===== config.mk =====
export PLATFORM = ihp-sg13g2
export DESIGN_NAME = adc_spi_reader_flat
export DESIGN_NICKNAME = d
export VERILOG_FILES = /design/src/rtl/adc_spi_reader_if.sv /design/src/rtl/adc_spi_reader.sv /design/src/flat_wrapper.sv
export SDC_FILE = /design/constraint.sdc
export NUM_CORES = 1
export LEC_CHECK = 0
export BUFFER_PORTS_ARGS = -buffer_cell sg13g2_buf_2
export CORE_AREA = 17 17 235 238
export CTS_CLUSTER_DIAMETER = 100
export DETAILED_ROUTE_END_ITERATION = 8
export DIE_AREA = 0 0 252 255
export GPL_ROUTABILITY_DRIVEN = 0
export PLACE_DENSITY_LB_ADDON = 0.25
export SYNTH_ARGS = -nofsm -noshare
export SYNTH_HDL_FRONTEND = slang
export SYNTH_SLANG_ARGS = --single-unit

===== constraint.sdc =====
create_clock -name clk -period 1.5 [get_ports clk]
set_clock_uncertainty 0.2 [all_clocks]
set_input_delay 0.075 -clock clk [delete_from_list [all_inputs] [get_ports clk]]
set_output_delay 0.075 -clock clk [all_outputs]
set_load 0.01 [all_outputs]

===== src/rtl/adc_spi_reader_if.sv =====
`default_nettype none
// ============================================================================
//  Module      : adc_spi_reader_if
//  Description : Sample stream (valid/ready) carrying 32-bit ADC results
//                from the SPI reader to the downstream FIFO/DMA.
//  Revision    : 1.0  initial release
// ============================================================================
interface adc_spi_reader_if;
  logic [31:0] m_data;
  logic        m_valid;
  logic        m_ready;

  modport master (
    output m_data,
    output m_valid,
    input  m_ready
  );

  modport slave (
    input  m_data,
    input  m_valid,
    output m_ready
  );
endinterface
`default_nettype wire


===== src/rtl/adc_spi_reader.sv =====
`default_nettype none
// ============================================================================
//  Module      : adc_spi_reader
//  Description : Multi-lane SAR ADC controller. Issues cnv, waits for busy,
//                clocks out 1/2/4-lane results into 32-bit stream words and
//                runs the three-transaction lane-mode register sequence.
//  Revision    : 1.0  initial release
// ============================================================================
module adc_spi_reader #(
  parameter int SCK_HALF     = 2,
  parameter int CNV_HIGH     = 4,
  parameter int BUSY_TIMEOUT = 1023
) (
  input  wire logic        clk,
  input  wire logic        resetn,
  input  wire logic        trigger,
  input  wire logic        cfg_start,
  input  wire logic [1:0]  cfg_lane_md,
  output      logic        cfg_done,
  output      logic [1:0]  lane_md,
  output      logic        cnv,
  input  wire logic        busy,
  output      logic        sck,
  output      logic        csn,
  output      logic        sdi,
  input  wire logic [3:0]  sdo,
  adc_spi_reader_if.master stream,
  output      logic        overrun,
  output      logic        timeout
);

  // Counter must hold the longest interval it times.
  localparam int CNT_MAX_A = (CNV_HIGH > 2 * SCK_HALF) ? CNV_HIGH : 2 * SCK_HALF;
  localparam int CNT_MAX   = (BUSY_TIMEOUT > CNT_MAX_A) ? BUSY_TIMEOUT : CNT_MAX_A;
  localparam int CNT_W     = $clog2(CNT_MAX + 1);

  localparam logic [CNT_W-1:0] HALF_LAST   = CNT_W'(SCK_HALF - 1);
  localparam logic [CNT_W-1:0] GAP_LAST    = CNT_W'(2 * SCK_HALF - 1);
  localparam logic [CNT_W-1:0] CNV_LAST    = CNT_W'(CNV_HIGH - 1);
  localparam logic [CNT_W-1:0] TO_LAST     = CNT_W'(BUSY_TIMEOUT - 1);
  // busy is only trusted from the third cycle after cnv falls
  localparam logic [CNT_W-1:0] SETTLE_LAST = CNT_W'(2);

  localparam logic [23:0] TXN0_WORD = 24'hA0_0000;
  localparam logic [23:0] TXN2_WORD = {1'b0, 15'h0014, 8'h01};

  localparam logic [5:0] CFG_BITS_LAST = 6'd23;
  localparam logic [5:0] CFG_BITS_DONE = 6'd24;

  localparam logic [2:0] S_IDLE      = 3'd0;
  localparam logic [2:0] S_CNV_HI    = 3'd1;
  localparam logic [2:0] S_CONV_WAIT = 3'd2;
  localparam logic [2:0] S_CS_SETUP  = 3'd3;
  localparam logic [2:0] S_SHIFT     = 3'd4;
  localparam logic [2:0] S_CS_HOLD   = 3'd5;
  localparam logic [2:0] S_CFG_SHIFT = 3'd6;
  localparam logic [2:0] S_CFG_GAP   = 3'd7;

  logic [2:0]       state_q,    state_d;
  logic [CNT_W-1:0] cnt_q,      cnt_d;
  logic [5:0]       bit_cnt_q,  bit_cnt_d;
  logic [1:0]       txn_q,      txn_d;
  logic [1:0]       cfg_md_q,   cfg_md_d;
  logic [1:0]       lane_md_q,  lane_md_d;
  logic [23:0]      cfg_sr_q,   cfg_sr_d;
  logic [31:0]      data_q,     data_d;
  logic [31:0]      m_data_q,   m_data_d;
  logic             m_valid_q,  m_valid_d;
  logic             cnv_q,      cnv_d;
  logic             sck_q,      sck_d;
  logic             csn_q,      csn_d;
  logic             overrun_q,  overrun_d;
  logic             timeout_q,  timeout_d;
  logic             cfg_done_q, cfg_done_d;
  logic             busy_s1_q,  busy_s2_q;

  logic        half_done;
  logic        busy_settled;
  logic        shift_last;
  logic [5:0]  shift_last_idx;
  logic [31:0] data_shifted;
  logic [23:0] txn1_word;

  assign half_done    = (cnt_q == HALF_LAST);
  assign busy_settled = (cnt_q >= SETTLE_LAST) && !busy_s2_q;
  assign shift_last   = (bit_cnt_q == shift_last_idx);
  assign txn1_word    = {1'b0, 15'h0020, cfg_md_q, 6'b0};

  // Lane-mode dependent period count and deserialiser; the ADC emits lanes
  // bit-reversed, so the lowest lane carries the most significant bit.
  always_comb begin
    case (lane_md_q)
      2'b01: begin
        shift_last_idx = 6'd15;
        data_shifted   = {data_q[29:0], sdo[0], sdo[1]};
      end
      2'b10: begin
        shift_last_idx = 6'd7;
        data_shifted   = {data_q[27:0], sdo[0], sdo[1], sdo[2], sdo[3]};
      end
      default: begin
        shift_last_idx = 6'd31;
        data_shifted   = {data_q[30:0], sdo[0]};
      end
    endcase
  end

  // Two-flop synchroniser for the asynchronous busy input.
  always_ff @(posedge clk or negedge resetn) begin
    if (!resetn) begin
      busy_s1_q <= 1'b0;
      busy_s2_q <= 1'b0;
    end else begin
      busy_s1_q <= busy;
      busy_s2_q <= busy_s1_q;
    end
  end

  // State register.
  always_ff @(posedge clk or negedge resetn) begin
    if (!resetn) begin
      state_q <= S_IDLE;
    end else begin
      state_q <= state_d;
    end
  end

  // Next-state logic.
  always_comb begin
    state_d = state_q;
    case (state_q)
      S_IDLE: begin
        if (cfg_start)    state_d = S_CFG_SHIFT;
        else if (trigger) state_d = S_CNV_HI;
      end
      S_CNV_HI: begin
        if (cnt_q == CNV_LAST) state_d = S_CONV_WAIT;
      end
      S_CONV_WAIT: begin
        if (busy_settled)          state_d = S_CS_SETUP;
        else if (cnt_q == TO_LAST) state_d = S_IDLE;
      end
      S_CS_SETUP: begin
        if (half_done) state_d = S_SHIFT;
      end
      S_SHIFT: begin
        if (half_done && sck_q && shift_last) state_d = S_CS_HOLD;
      end
      S_CS_HOLD: begin
        if (half_done) state_d = S_IDLE;
      end
      S_CFG_SHIFT: begin
        if (half_done && !sck_q && (bit_cnt_q == CFG_BITS_DONE))
          state_d = (txn_q == 2'd2) ? S_IDLE : S_CFG_GAP;
      end
      S_CFG_GAP: begin
        if (cnt_q == GAP_LAST) state_d = S_CFG_SHIFT;
      end
      default: state_d = S_IDLE;
    endcase
  end

  // Output and datapath logic: pin timing, capture, stream and pulses.
  always_comb begin
    cnt_d      = cnt_q + CNT_W'(1);
    bit_cnt_d  = bit_cnt_q;
    txn_d      = txn_q;
    cfg_md_d   = cfg_md_q;
    lane_md_d  = lane_md_q;
    cfg_sr_d   = cfg_sr_q;
    data_d     = data_q;
    m_data_d   = m_data_q;
    m_valid_d  = m_valid_q && !stream.m_ready;
    cnv_d      = cnv_q;
    sck_d      = sck_q;
    csn_d      = csn_q;
    timeout_d  = 1'b0;
    cfg_done_d = 1'b0;
    // a trigger is only honoured in IDLE and loses to a same-cycle cfg_start
    overrun_d  = trigger && ((state_q != S_IDLE) || cfg_start);

    case (state_q)
      S_IDLE: begin
        cnt_d     = '0;
        bit_cnt_d = '0;
        if (cfg_start) begin
          csn_d    = 1'b0;
          txn_d    = 2'd0;
          cfg_md_d = (cfg_lane_md == 2'b11) ? 2'b00 : cfg_lane_md;
          cfg_sr_d = TXN0_WORD;
        end else if (trigger) begin
          cnv_d = 1'b1;
        end
      end
      S_CNV_HI: begin
        if (cnt_q == CNV_LAST) begin
          cnv_d = 1'b0;
          cnt_d = '0;
        end
      end
      S_CONV_WAIT: begin
        if (busy_settled) begin
          csn_d  = 1'b0;
          cnt_d  = '0;
          data_d = '0;
        end else if (cnt_q == TO_LAST) begin
          timeout_d = 1'b1;
        end
      end
      S_CS_SETUP: begin
        if (half_done) begin
          sck_d     = 1'b1;
          cnt_d     = '0;
          bit_cnt_d = '0;
          data_d    = data_shifted;
        end
      end
      S_SHIFT: begin
        if (half_done) begin
          cnt_d = '0;
          if (sck_q) begin
            sck_d     = 1'b0;
            bit_cnt_d = bit_cnt_q + 6'd1;
          end else begin
            sck_d  = 1'b1;
            data_d = data_shifted;
          end
        end
      end
      S_CS_HOLD: begin
        if (half_done) begin
          csn_d = 1'b1;
          if (!m_valid_q || stream.m_ready) begin
            m_data_d  = data_q;
            m_valid_d = 1'b1;
          end else begin
            overrun_d = 1'b1;
          end
        end
      end
      S_CFG_SHIFT: begin
        if (half_done) begin
          cnt_d = '0;
          if (sck_q) begin
            // the 24th shift leaves the register, and so sdi, at zero
            sck_d     = 1'b0;
            cfg_sr_d  = {cfg_sr_q[22:0], 1'b0};
            bit_cnt_d = (bit_cnt_q == CFG_BITS_LAST) ? CFG_BITS_DONE : bit_cnt_q + 6'd1;
          end else if (bit_cnt_q == CFG_BITS_DONE) begin
            csn_d = 1'b1;
            if (txn_q == 2'd2) begin
              lane_md_d  = cfg_md_q;
              cfg_done_d = 1'b1;
            end else begin
              txn_d = txn_q + 2'd1;
            end
          end else begin
            sck_d = 1'b1;
          end
        end
      end
      S_CFG_GAP: begin
        if (cnt_q == GAP_LAST) begin
          csn_d     = 1'b0;
          cnt_d     = '0;
          bit_cnt_d = '0;
          cfg_sr_d  = (txn_q == 2'd1) ? txn1_word : TXN2_WORD;
        end
      end
      default: begin
        cnt_d = '0;
      end
    endcase
  end

  // Datapath and pin registers.
  always_ff @(posedge clk or negedge resetn) begin
    if (!resetn) begin
      cnt_q      <= '0;
      bit_cnt_q  <= '0;
      txn_q      <= '0;
      cfg_md_q   <= '0;
      lane_md_q  <= '0;
      cfg_sr_q   <= '0;
      data_q     <= '0;
      m_data_q   <= '0;
      m_valid_q  <= 1'b0;
      cnv_q      <= 1'b0;
      sck_q      <= 1'b0;
      csn_q      <= 1'b1;
      overrun_q  <= 1'b0;
      timeout_q  <= 1'b0;
      cfg_done_q <= 1'b0;
    end else begin
      cnt_q      <= cnt_d;
      bit_cnt_q  <= bit_cnt_d;
      txn_q      <= txn_d;
      cfg_md_q   <= cfg_md_d;
      lane_md_q  <= lane_md_d;
      cfg_sr_q   <= cfg_sr_d;
      data_q     <= data_d;
      m_data_q   <= m_data_d;
      m_valid_q  <= m_valid_d;
      cnv_q      <= cnv_d;
      sck_q      <= sck_d;
      csn_q      <= csn_d;
      overrun_q  <= overrun_d;
      timeout_q  <= timeout_d;
      cfg_done_q <= cfg_done_d;
    end
  end

  assign cnv            = cnv_q;
  assign sck            = sck_q;
  assign csn            = csn_q;
  assign sdi            = cfg_sr_q[23];
  assign lane_md        = lane_md_q;
  assign cfg_done       = cfg_done_q;
  assign overrun        = overrun_q;
  assign timeout        = timeout_q;
  assign stream.m_data  = m_data_q;
  assign stream.m_valid = m_valid_q;

endmodule
`default_nettype wire


===== src/flat_wrapper.sv =====
// flat-port wrapper written by rule: the top's interface ports become plain ports
module adc_spi_reader_flat 
#(
  parameter int SCK_HALF     = 2,
  parameter int CNV_HIGH     = 4,
  parameter int BUSY_TIMEOUT = 1023
)
  (clk, resetn, trigger, cfg_start, cfg_lane_md, cfg_done, lane_md, cnv, busy, sck, csn, sdi, sdo, overrun, timeout, stream_m_data, stream_m_valid, stream_m_ready);
  adc_spi_reader_if stream_i ();
  input  wire logic clk;
  input  wire logic resetn;
  input  wire logic trigger;
  input  wire logic cfg_start;
  input  wire logic [1:0] cfg_lane_md;
  output      logic cfg_done;
  output      logic [1:0] lane_md;
  output      logic cnv;
  input  wire logic busy;
  output      logic sck;
  output      logic csn;
  output      logic sdi;
  input  wire logic [3:0] sdo;
  output      logic overrun;
  output      logic timeout;
  output wire logic [$bits(stream_i.m_data)-1:0] stream_m_data;
  output wire logic [$bits(stream_i.m_valid)-1:0] stream_m_valid;
  input wire logic [$bits(stream_i.m_ready)-1:0] stream_m_ready;
  assign stream_m_data = stream_i.m_data;
  assign stream_m_valid = stream_i.m_valid;
  assign stream_i.m_ready = stream_m_ready;
  adc_spi_reader #(.SCK_HALF(SCK_HALF), .CNV_HIGH(CNV_HIGH), .BUSY_TIMEOUT(BUSY_TIMEOUT)) u_core (.clk(clk), .resetn(resetn), .trigger(trigger), .cfg_start(cfg_start), .cfg_lane_md(cfg_lane_md), .cfg_done(cfg_done), .lane_md(lane_md), .cnv(cnv), .busy(busy), .sck(sck), .csn(csn), .sdi(sdi), .sdo(sdo), .stream(stream_i), .overrun(overrun), .timeout(timeout));
endmodule

# Word-level counts from Yosys, hierarchy flattened
# Cells that the tools add are included.
classes:
  n_bitwise: 1
  mux: 75
  n_eq_ne: 38
  add_sub_neg: 3
  order_cmp: 1
  n_div: 0
  multipliers: 0
  n_reduce_logical: 35
  shift: 0
op_table:
  columns: ["cell", "count"]
  rows:
  - ["32-bit two-way mux", 4]
  - ["24-bit two-way mux", 4]
  - ["32-bit one-hot mux with 3 select lines", 1]
  - ["24-bit one-hot mux with 3 select lines", 1]
  - ["32-bit one-hot mux with 2 select lines", 1]
  - ["6-bit two-way mux", 7]
  - ["10-bit one-hot mux with 4 select lines", 1]
  - ["3-bit two-way mux", 11]
  - ["10-bit two-way mux", 3]
  - ["6-bit one-hot mux with 5 select lines", 1]
  - ["1-bit two-way mux", 28]
  - ["2-bit by 1-bit != test with 1-bit output (second input constant)", 12]
  - ["3-bit one-hot mux with 8 select lines", 1]
  - ["8-bit AND reduction", 2]
  - ["5-bit AND reduction", 3]
  - ["14-bit two-way mux", 1]
  - ["3-bit == test (second input constant)", 4]
  - ["6-bit by 5-bit == test with 1-bit output (second input constant)", 2]
  - ["2-bit two-way mux", 6]
  - ["2-bit != test (second input constant)", 6]
  - ["3-bit nonzero test", 4]
  - ["10-bit by 1-bit adder with 10-bit output (second input constant)", 1]
  - ["10-bit by 1-bit == test with 1-bit output (second input constant)", 1]
  - ["10-bit == test (second input constant)", 1]
  - ["30 further kinds", 47]
totals:
  ff_bits: 122
  latch_bits: 0
  mem_bits_rw: 0
  romBits: 0
  in_bits: 12
  mem_count: 0
  wordCells: 171

# Logic depth before layout (Yosys ltp)
# Gate-level depths: netlist of the first run.
logic_depth:
  ltp_word: 6
  depth_mapped: 10
  ltp_nobuf: 6

# Worst setup path before layout of the first run
# OpenSTA, ideal clock, no wires.
synth_path:
  path_kind: "reg2reg"
  from: "register u_core.cnt_q[8]"
  to: "register u_core.m_data_q[28] (netlist: u_core.stream.m_data[28])"
  t_required_ps: 1178
  arrival_ps: 1265
  n_path_buf: 2
  stages_incl_launch_ff: 8
  synth_period_minus_slack_ps: 1587
  setup_slack_ps: -87
  path_cell_list: "dfrbpq_1 -> nor4_2 -> and4_2 -> nand4_1 -> nor2b_2 -> buf_8 -> buf_16 -> mux2_1"
synth_via:
  elab_chain_len: 2
synth_rtl:
  columns: ["element", "line_no", "rtl"]
  rows:
  - ["start: declaration", "adc_spi_reader.sv:60", "logic [CNT_W-1:0] cnt_q, cnt_d;"]
  - ["start signal: assignment", "adc_spi_reader.sv:295", "cnt_q <= cnt_d;"]
  - ["10-bit by 1-bit == test with 1-bit output", "adc_spi_reader.sv:84", "assign half_done = (cnt_q == HALF_LAST);"]
  - ["3-bit AND reduction (no line)", null, null]
  - ["end signal: assignment", "adc_spi_reader.sv:302", "m_data_q <= m_data_d;"]
  - ["end: declaration", "adc_spi_reader.sv:67", "logic [31:0] m_data_q, m_data_d;"]
# Every way passes these cells.
# A chain may end at the register's enable or synchronous reset.

# Worst setup path after layout of the first run
layout_path:
  from: "register u_core.cnt_q[9]"
  to: "register u_core.state_q[1]"
layout_via:
  elab_chain_len: 5
layout_rtl:
  columns: ["element", "line_no", "rtl"]
  rows:
  - ["parallel branches: the longest is 5 deep, another holds 10-bit by 2-bit >= comparator with 1-bit output", null, null]
  - ["end signal: assignment", "adc_spi_reader.sv:124", "state_q <= state_d;"]
  - ["end: declaration", "adc_spi_reader.sv:59", "logic [2:0] state_q, state_d;"]
# Parallel ways; which one is timed is not known.

==> reports/results.tsv, run 1 <==
stage	metric	value	unit
timing	min_period_over_period	1.06	
clock_network	clk_latency	360	ps
route	drt-vias-per-instance	5.80	
worst_setup_path	required	1540	ps
timing	drv_slew	0	
worst_setup_path	critPathSlowestCell	and4_1	
route	vias	5392	
hold_path	min_from	cfg_lane_md[1]	
clock_network	cts_buffers	49	
layout	fin_util	0.334	
outcome	violations	max-fanout violations, negative setup slack	
global_route	grt_pass1_vias	5860	
layout	nNetsFinal	935	
clock_network	cts_tree	done	
power	power.density	791	nW/µm²
worst_setup_path	critical_path.max_stage_delay	200	ps
place	dp_hpwl	17.3	mm
clock_network	cts_sinks	122	
yosys	synthTopCellsByArea	dfrbpq_1 51%, nand2_1 6.9%, mux2_1 6.8%	
clock_network	h-tree-depth	5	
yosys	synthesis.nets	703	
clock_network	cts_root_buffer	buf_8	
global_route	antenna_found_initial	0	
timing	setup_viol	100	
worst_setup_path	timing.rr.start	u_core.cnt_q[9]$_DFF_PN0_	
global_route	grt_use_metal4	0.000678	
timing	rsz0062_at_grt	true	
timing	tightest_slew	245	ps
job	drv_cap	0	
route	firstDrtPassIters	4	
timing	holdWs	75.6	ps
yosys	ys_ff_latch	122	
layout	num-fill-cells	3058	
worst_setup_path	cp-startpoint	u_core.cnt_q[9]$_DFF_PN0_	
timing	setup_slack	-92.9	ps
clock_network	cts_max_path_buffers	3	
clock_network	clk_pin_slew	20	ps
global_route	grt.metal2_usage	0.114	
place	dp_cells	842	
timing	hold_viol	0	
yosys	ys_warn_count	1	
power	ir_drop	17.8	mV
die	core_area	46800	µm²
worst_setup_path	path_max_fanout	7	
route	wire_per_inst	25.3	µm
timing	setup-tns-final	-5510	ps
timing	max-slew-margin-rel	0.902	
worst_setup_path	critPathKind	flop to flop	
place	placed_cell_area	13100	µm²
die	fp.dieH	255	µm
yosys	seq_area_frac_synth	0.510	
global_route	grt_pass1_wl	37.2	mm
layout	design_area	15600	µm²
worst_setup_path	path_cells	nor4_2 > buf_1 > buf_2 > nand3_1 > buf_4 > a21oi_2 > or3_1 > and4_1 > mux2_1	
global_route	grtUsagemetal3	0.0848	
route	drt_iter0_drc	240	
yosys	synth_top_area_frac	0.510	
layout	layout.cells.non_filler	929	
route	wl	23.5	mm
outcome	status	complete, but fails checks	
worst_setup_path	cp.arrival	1640	ps
power	power	12.4	mW
die	rows	57	
die	start_util	0.250	
die	io_pins	54	
global_route	overflow	0	
yosys	synth_area	11700	µm²
global_route	top_usage_layer	Metal2	
route	drc	0	
worst_setup_path	end_kind	flop	
yosys	synth_largest_area_cell	dfrbpq_1	
yosys	synth_cells	691	
route	postRouteAntennaNets	0	
yosys	synth_area_per_cell	17.0	µm²
power	p_leak	2060	nW
place	portBuffers	53	
timing	max_freq	628	MHz
place	place_worst_setup_slack	-121	ps
hold_path	hold_class	input pin to flop	
die	die_area	64300	µm²
layout	n_antenna_cell	0	
global_route	track_usage	0.0492	
die	num_tap_cells	0	
timing	fin_crit	1590	ps
global_route	grt_max_degree	17	
layout	syn_to_final_growth	33.5	%
die	fp.dieW	252	µm
timing	drv_fanout	1	
worst_setup_path	start_kind	flop	
yosys	netlist-cell-type-count	36	
yosys	synth_top_flop_cell	dfrbpq_1	
layout	layout-drive-gt1-share	0.258	
## flip-flops by register name (all words and copies together), names as in the netlist
signal and count:
u_core.cfg_sr_q 24, u_core.busy_s1_q 1, u_core.busy_s2_q 1, u_core.bit_cnt_q 6, u_core.cnt_q 10, u_core.cnv 1, u_core.txn_q 2, u_core.csn 1
u_core.state_q 3, u_core.lane_md 2, u_core.cfg_md_q 2, u_core.timeout 1, u_core.stream.m_valid 1, u_core.overrun 1, u_core.sck 1, u_core.data_q 32
u_core.cfg_done 1, u_core.stream.m_data 32
## synthesized netlist by cell type (2+ instances only)
cell type  number
a21o_1         34
a21oi_1        32
a221oi_1        2
a22oi_1         4
and2_1          6
and3_2          2
and4_1          2
buf_1          32
buf_16          3
buf_2           8
buf_4           6
buf_8           5
dfrbpq_1      122
inv_1           9
mux2_1         44
nand2_1       112
nand2b_1       37
nand3_1        38
nand3b_1        2
nand4_1         4
nor2_1         22
nor2b_1        14
nor3_1         37
nor4_1          3
nor4_2          3
o21ai_1        84
or2_1           4
or3_1           3
xnor2_1         4
xor2_1          7
## per-layer routing
| metal | vias to the layer above | wire length [µm] |
|---|---|---|
| Metal1 | 2948 | - |
| Metal2 | 2391 | 12300 |
| Metal3 | 53 | 10900 |
| Metal4 | 0 | 313 |
| Metal5 | - | 0 |
## layout make-up
type,count,area [µm²],area share
clock buffer,51,1520,0.0971
clock inverter,6,32.7,0.00209
inverter,11,67.1,0.00429
multi-input combinational,504,5340,0.341
sequential,122,5990,0.383
timing repair buffer,235,2710,0.173
## worst max-delay path, delay by kind of cell (launching register included)
kind / cells / cell delay [ps]
compound gates: 1 / 70
flops: 1 / 180
simple gates: 4 / 540
mux: 1 / 180
buf+inv: 3 / 310
## kinds of logic (layout without fill, tap and decap cells)
group,after synthesis,after routing,share of synthesized area
AO/OA/AOI/OAI,157,157,0.134
AND/OR/NAND/NOR,292,292,0.214
XOR/XNOR,11,11,0.0136
buffers and inverters,65,303,0.0608
flip-flops,122,122,0.510
multiplexers,44,44,0.0681
## cells in the final DEF, fill, tap and decap left out, types with 23 or more instances in the layout
cell type | Yosys | layout
a21o_1 | 34 | 34
a21oi_1 | 32 | 28
dfrbpq_1 | 122 | 117
buf_16 | 3 | 23
nand3_1 | 38 | 38
nor3_2 | 0 | 27
buf_8 | 5 | 57
nand2b_1 | 37 | 37
o21ai_1 | 84 | 84
nand2_1 | 112 | 106
buf_1 | 32 | 98
mux2_1 | 44 | 44
buf_2 | 8 | 86
## worst paths after layout
path / to / slack, ps / depth (start not counted)
max: u_core.state_q[1]$_DFFE_PN0P_ / -90 / 9
min: u_core.cfg_md_q[1]$_DFFE_PN0P_ / 80 / 4
max reg2reg: u_core.state_q[1]$_DFFE_PN0P_ / -90 / 9
min reg2reg: u_core.cfg_sr_q[8]$_DFFE_PN0P_ / 80 / 2
max in group asynchronous: u_core.stream.m_data[7]$_DFFE_PN0P_ / 500 / 4
min in group asynchronous: u_core.data_q[18]$_DFFE_PN0P_ / 260 / 3
## report_power, final
part	switching, mW	internal, mW
logic	1.47	1.44
clock network	1.27	3.18
registers	0.167	4.85
total	2.91	9.47
## repair_timing
action	in CTS	in global routing
endpoints found under the hold margin	31	2
hold buffers	14	1
pin swaps	18	53
resized for setup	15	77
endpoints found under the setup margin	110	115
setup buffers	9	8
Power figures use the tool's default switching activity.
==> run 2, diff against run 1 <==
--- a/config.mk
+++ b/config.mk
@@ -6,12 +6,13 @@
 export NUM_CORES = 1
 export LEC_CHECK = 0
 export BUFFER_PORTS_ARGS = -buffer_cell sg13g2_buf_2
-export CORE_AREA = 17 17 235 238
+export CORE_AREA = 17 17 277 203
 export CTS_CLUSTER_DIAMETER = 100
 export DETAILED_ROUTE_END_ITERATION = 8
-export DIE_AREA = 0 0 252 255
+export DIE_AREA = 0 0 294 220
 export GPL_ROUTABILITY_DRIVEN = 0
 export PLACE_DENSITY_LB_ADDON = 0.25
+export SKIP_LAST_GASP = 1
 export SYNTH_ARGS = -nofsm -noshare
 export SYNTH_HDL_FRONTEND = slang
 export SYNTH_SLANG_ARGS = --single-unit
==> run 2 against run 1 <==
Against the previous run:
- the flow still finishes with violations (max-fanout violations, negative setup slack)
- register-to-register slack about the same
- power grew 3.0%
- first-iteration DRC count decreased by 39%
- routed wire length increased by 6.1%
- critical path depth decreased by 1
- count of clock-buffer cells in the layout fell by 2
- critical path type unchanged
- critical endpoint unchanged
==> reports/results.tsv, run 2 (synthesized netlist as in run 1, its figures left out) <==
stage	metric	value	unit	change
global_route	grt_pass1_wl	38.6	mm	+3.8%
hold_path	min_from	cfg_lane_md[0]		
die	die_area	64700	µm²	+0.65%
timing	drv_slew	0		unchanged
global_route	grt_max_degree	17		unchanged
die	fp.dieH	220	µm	-14%
layout	design_area	16000	µm²	+2.2%
worst_setup_path	start_kind	flop		
timing	max_freq	630	MHz	+0.36%
clock_network	cts_tree	done		
outcome	status	complete, but fails checks		
global_route	antenna_found_initial	0		unchanged
route	firstDrtPassIters	4		unchanged
layout	layout-drive-gt1-share	0.250		-0.00861
worst_setup_path	end_kind	flop		
die	core_area	47100	µm²	+0.57%
place	portBuffers	53		unchanged
clock_network	cts_buffers	49		unchanged
outcome	violations	max-fanout violations, negative setup slack		
clock_network	cts_root_buffer	buf_8		
die	start_util	0.249		-0.00142
global_route	overflow	0		unchanged
worst_setup_path	path_max_fanout	6		-1
route	drt-vias-per-instance	5.84		+0.69%
global_route	track_usage	0.0514		+0.00226
global_route	grt_pass1_vias	5945		+1.5%
die	num_tap_cells	0		unchanged
layout	nNetsFinal	945		+1.1%
worst_setup_path	reg2reg_depth	8		-1
timing	hold_viol	0		unchanged
worst_setup_path	r2r-end	u_core.state_q[1]$_DFFE_PN0P_		
route	drc	0		unchanged
clock_network	cts_max_path_buffers	3		unchanged
timing	setup_viol	87		-13%
worst_setup_path	critPathKind	flop to flop		
power	ir_drop	13.0	mV	-27%
timing	max-slew-margin-rel	0.896		-0.00611
job	drv_cap	0		unchanged
power	p_leak	2070	nW	+0.69%
route	wl	24.9	mm	+6.1%
worst_setup_path	critical_path.max_stage_delay	200	ps	about the same
layout	final_common_cell	dfrbpq_1		
route	postRouteAntennaNets	0		unchanged
die	io_pins	54		unchanged
worst_setup_path	required	1560	ps	+20 ps
clock_network	clk_latency	380	ps	+20 ps
worst_setup_path	path_cells	nor4_2 > buf_2 > nand3_1 > buf_4 > nor3_2 > or3_1 > and4_1 > mux2_1		
power	power.density	797	nW/µm²	+0.73%
timing	setup-tns-final	-3000	ps	+2510 ps
worst_setup_path	timing.rr.start	u_core.cnt_q[7]$_DFF_PN0_		
timing	min_period_over_period	1.06		-0.00378
place	placed_cell_area	13100	µm²	+0.67%
clock_network	clk_pin_slew	20	ps	about the same
timing	tightest_slew	260	ps	+15.3 ps
route	wire_per_inst	26.6	µm	+5.1%
clock_network	h-tree-depth	5		unchanged
layout	n_antenna_cell	0		unchanged
worst_setup_path	critPathSlowestCell	and4_1		
layout	final_cell_mix	115 x dfrbpq_1, 109 x buf_1, 107 x nand2_1		
worst_setup_path	cp.arrival	1640	ps	about the same
timing	rsz0062_at_grt	true		
hold_path	holdPathEnd	u_core.cfg_md_q[0]$_DFFE_PN0P_		
layout	syn_to_final_growth	36.5	%	
timing	setup_slack	-87.2	ps	+5.68 ps
clock_network	cts_sinks	122		unchanged
route	drt_iter0_drc	146		-39%
worst_setup_path	r2r_setup_slack	-90	ps	about the same
timing	drv_fanout	1		unchanged
timing	fin_crit	1590	ps	-5.68 ps
die	rows	48		-16%
hold_path	hold_class	input pin to flop		
place	dp_hpwl	18.5	mm	+6.6%
route	vias	5476		+1.6%
die	fp.dieW	294	µm	+17%
hold_path	hold_path_depth	4		unchanged
-- run 2: stage by stage --
| step | power [mW] | utilization | hold WS, ps | worst slack (ps) | std cells |
|---|---|---|---|---|---|
| floorplan | 6.48 | - | -92.8 | -41.7 | 691 |
| global placement | 7.52 | 0.279 | -32.0 | -99.7 | 850 |
| detailed placement | 7.49 | 0.279 | -31.0 | -108 | 850 |
| CTS | 12.5 | 0.330 | 62.0 | -67.7 | 934 |
| global route | 13.3 | 0.340 | 88.2 | -171 | 937 |
| finish | 12.7 | 0.340 | 76.7 | -87.2 | 937 |
-- run 2: worst max-delay path: cells and delay by family (launching register included) --
kind                   cells  cell delay (ps)
AND/OR/NAND/NOR            5              670
buffers and inverters      2              250
flip-flops                 1              180
multiplexers               1              180
-- run 2: worst max path at each step --
stage | from | slack [ps] | to | depth (start not counted)
finish | u_core.cnt_q[7]$_DFF_PN0_ | -90 | u_core.state_q[1]$_DFFE_PN0P_ | 8
global route | u_core.cnt_q[7]$_DFF_PN0_ | -170 | u_core.data_q[11]$_DFFE_PN0P_ | 9
detailed placement | u_core.cnt_q[7]$_DFF_PN0_ | -110 | u_core.data_q[28]$_DFFE_PN0P_ | 9
floorplan | u_core.cnt_q[9]$_DFF_PN0_ | -40 | u_core.stream.m_data[28]$_DFFE_PN0P_ | 7
CTS | u_core.cnt_q[6]$_DFF_PN0_ | -70 | u_core.data_q[24]$_DFFE_PN0P_ | 9
global placement | u_core.state_q[0]$_DFFE_PN0P_ | -100 | u_core.data_q[6]$_DFFE_PN0P_ | 8
-- run 2: cell type report --
cell class | instances | area, µm²
timing repair buffer | 245 | 3090
clock inverter | 6 | 32.7
multi-input combinational | 504 | 5310
fill | 3010 | 31100
clock buffer | 49 | 1500
sequential | 122 | 5990
inverter | 11 | 67.1
-- run 2: timing repair --
action / CTS / global route
pin swaps: 27 / 36
hold endpoints to repair: 35 / 0
setup buffers: 14 / 10
resized for setup: 56 / 48
endpoints found under the setup margin: 97 / 116
hold buffers: 15 / 0
-- run 2: layer usage --
layer	GRT usage	vias to the layer above	routed length (µm)
Metal5	0	-	0
Metal1	-	2970	-
Metal4	0.000198	0	170
Metal2	0.106	2463	11800
Metal3	0.0993	43	13000
-- run 2: report_power, final --
group,internal [mW],switching (mW),total (mW)
Clock,3.17,1.28,4.45
Sequential,4.85,0.145,5.00
Combinational,1.72,1.58,3.30
==> run 3, diff against run 2 <==
--- a/config.mk
+++ b/config.mk
@@ -12,6 +12,7 @@
 export DIE_AREA = 0 0 294 220
 export GPL_ROUTABILITY_DRIVEN = 0
 export PLACE_DENSITY_LB_ADDON = 0.25
+export SETUP_SLACK_MARGIN = 0.2
 export SKIP_LAST_GASP = 1
 export SYNTH_ARGS = -nofsm -noshare
 export SYNTH_HDL_FRONTEND = slang
==> run 3 against run 2 <==
Against the previous run:
- first-iteration DRC count grew 17%
- count of clock-buffer cells in the layout grew 1
- die area is the same
- sequential share of layout area shrank 0.92 points
- hold slack lost 76 ps
- clock power is essentially flat
- register-to-register slack is essentially flat
- the flow still finishes with violations (max-fanout violations, negative setup slack)
- critical path type unchanged
- largest cell class unchanged
==> reports/results.tsv, run 3 (synthesized netlist as in run 1, its figures left out) <==
stage	metric	value	unit	change
layout	layout-drive-gt1-share	0.294		+0.0446
worst_setup_path	critPathSlowestCell	nor4_2		
global_route	grt_max_degree	17		unchanged
layout	n_antenna_cell	0		unchanged
route	drc	0		unchanged
clock_network	h-tree-depth	5		unchanged
power	p_leak	2050	nW	-0.74%
timing	max-slew-margin-rel	0.896		about the same
global_route	antenna_found_initial	0		unchanged
job	drv_cap	0		unchanged
worst_setup_path	cp.arrival	1650	ps	about the same
timing	setup_slack	-99.3	ps	-12.1 ps
worst_setup_path	path_max_fanout	4		-2
hold_path	min_from	u_core.busy_s1_q$_DFF_PN0_		
die	die_area	64700	µm²	unchanged
clock_network	cts_buffers	49		unchanged
worst_setup_path	critPathKind	flop to flop		
route	postRouteAntennaNets	0		unchanged
timing	drv_fanout	1		unchanged
power	power	13.0	mW	+1.8%
hold_path	hold_class	flop to flop		
clock_network	cts_max_path_buffers	3		unchanged
timing	fin_crit	1600	ps	+12.1 ps
clock_network	cts_sinks	122		unchanged
route	vias	5476		unchanged
die	fp.dieH	220	µm	unchanged
worst_setup_path	critical_path.max_stage_delay	200	ps	about the same
timing	min_period_over_period	1.07		+0.00807
layout	final_cell_mix	115 x dfrbpq_1, 107 x buf_1, 93 x nand2_1		
worst_setup_path	path_cells	nor4_2 > buf_2 > nand3_1 > buf_4 > o21ai_1 > or3_1 > and4_2 > mux2_1		
timing	drv_slew	0		unchanged
global_route	grt_pass1_wl	38.0	mm	-1.5%
worst_setup_path	end_kind	flop		
clock_network	clk_pin_slew	20	ps	about the same
worst_setup_path	start_kind	flop		
layout	nNetsFinal	955		+1.1%
die	fp.dieW	294	µm	unchanged
timing	hold_viol	0		unchanged
die	core_area	47100	µm²	unchanged
die	rows	48		unchanged
power	ir_drop	59.7	mV	+360%
place	portBuffers	53		unchanged
power	power.density	791	nW/µm²	-0.74%
place	dp_hpwl	18.2	mm	-1.4%
timing	setup-tns-final	-3980	ps	-983 ps
timing	setup_viol	93		+6.9%
global_route	track_usage	0.0501		-0.00134
clock_network	clk_latency	370	ps	about the same
worst_setup_path	cp-startpoint	u_core.cnt_q[9]$_DFF_PN0_		
route	firstDrtPassIters	4		unchanged
timing	tightest_slew	260	ps	-0.494 ps
route	drt-vias-per-instance	5.78		-1.2%
outcome	status	complete, but fails checks		
global_route	grt_pass1_vias	5979		+0.57%
die	num_tap_cells	0		unchanged
route	drt_iter0_drc	171		+17%
clock_network	cts_root_buffer	buf_8		
die	start_util	0.249		unchanged
worst_setup_path	required	1550	ps	about the same
route	wl	24.5	mm	-1.8%
route	wire_per_inst	25.8	µm	-3.0%
layout	num-fill-cells	2958		-1.7%
outcome	violations	max-fanout violations, negative setup slack		
layout	syn_to_final_growth	39.9	%	
clock_network	cts_tree	done		
layout	final_common_cell	dfrbpq_1		
timing	rsz0062_at_grt	true		
timing	max_freq	625	MHz	-0.76%
worst_setup_path	timing.rr.start	u_core.cnt_q[9]$_DFF_PN0_		
global_route	overflow	0		unchanged
die	io_pins	54		unchanged
place	place_worst_setup_slack	-110	ps	-1.97 ps
-- run 3: timing repair --
action,CTS,global route
pin swaps,18,21
gates resized for setup,68,54
hold buffers,13,0
endpoints found under the hold margin,25,0
setup endpoints to repair,117,121
setup buffers,19,11
-- run 3: path summary, 6_finish.rpt --
check                                                       end  slack [ps]  depth (start not counted)
max reg2reg                       u_core.state_q[0]$_DFFE_PN0P_        -100                          8
min reg2reg                          u_core.busy_s2_q$_DFF_PN0_         0.4                          0
min in group asynchronous           u_core.txn_q[1]$_DFFE_PN0P_         190                          2
min                                  u_core.busy_s2_q$_DFF_PN0_         0.4                          0
max                               u_core.state_q[0]$_DFFE_PN0P_        -100                          8
max in group asynchronous  u_core.stream.m_data[27]$_DFFE_PN0P_         490                          4
-- run 3: power by group --
part | internal, mW | switching [mW]
Clock | 3.17 | 1.27
Sequential | 4.85 | 0.173
Combinational | 1.90 | 1.60
-- run 3: critical path: cells and delay by family, from the launching register on --
kind / cells / cell delay, ps
AOI/OAI and AO/OA: 1 / 90
buffers and inverters: 2 / 240
DFF: 1 / 180
muxes: 1 / 170
and+or+nand+nor: 4 / 590
-- run 3: layer usage --
| metal | wire length (µm) | track usage | up-vias |
|---|---|---|---|
| Metal1 | - | - | 2995 |
| Metal3 | 12100 | 0.0948 | 46 |
| Metal2 | 12100 | 0.106 | 2433 |
| Metal4 | 275 | 0 | 2 |
| Metal5 | 4 | 0 | - |
-- run 3: area by class of cell --
class / count / area [µm²] / area share
clock buffer: 50 / 1510 / 0.0921
sequential: 122 / 5990 / 0.365
multi-input combinational: 504 / 5460 / 0.333
inverter: 11 / 67.1 / 0.00409
clock inverter: 6 / 32.7 / 0.00199
timing repair buffer: 255 / 3340 / 0.204
-- run 3: stage by stage --
step           area, µm²  hold WS, ps   util  instances
2_1_floorplan      12200        -92.8      -        691
3_3_place_gp       13400        -32.1  0.284        849
3_5_place_dp       13400        -30.6  0.284        849
4_1_cts            15800         3.55  0.336        937
5_1_grt            16400         10.4  0.348        948
6_report           16400        0.393  0.348        948
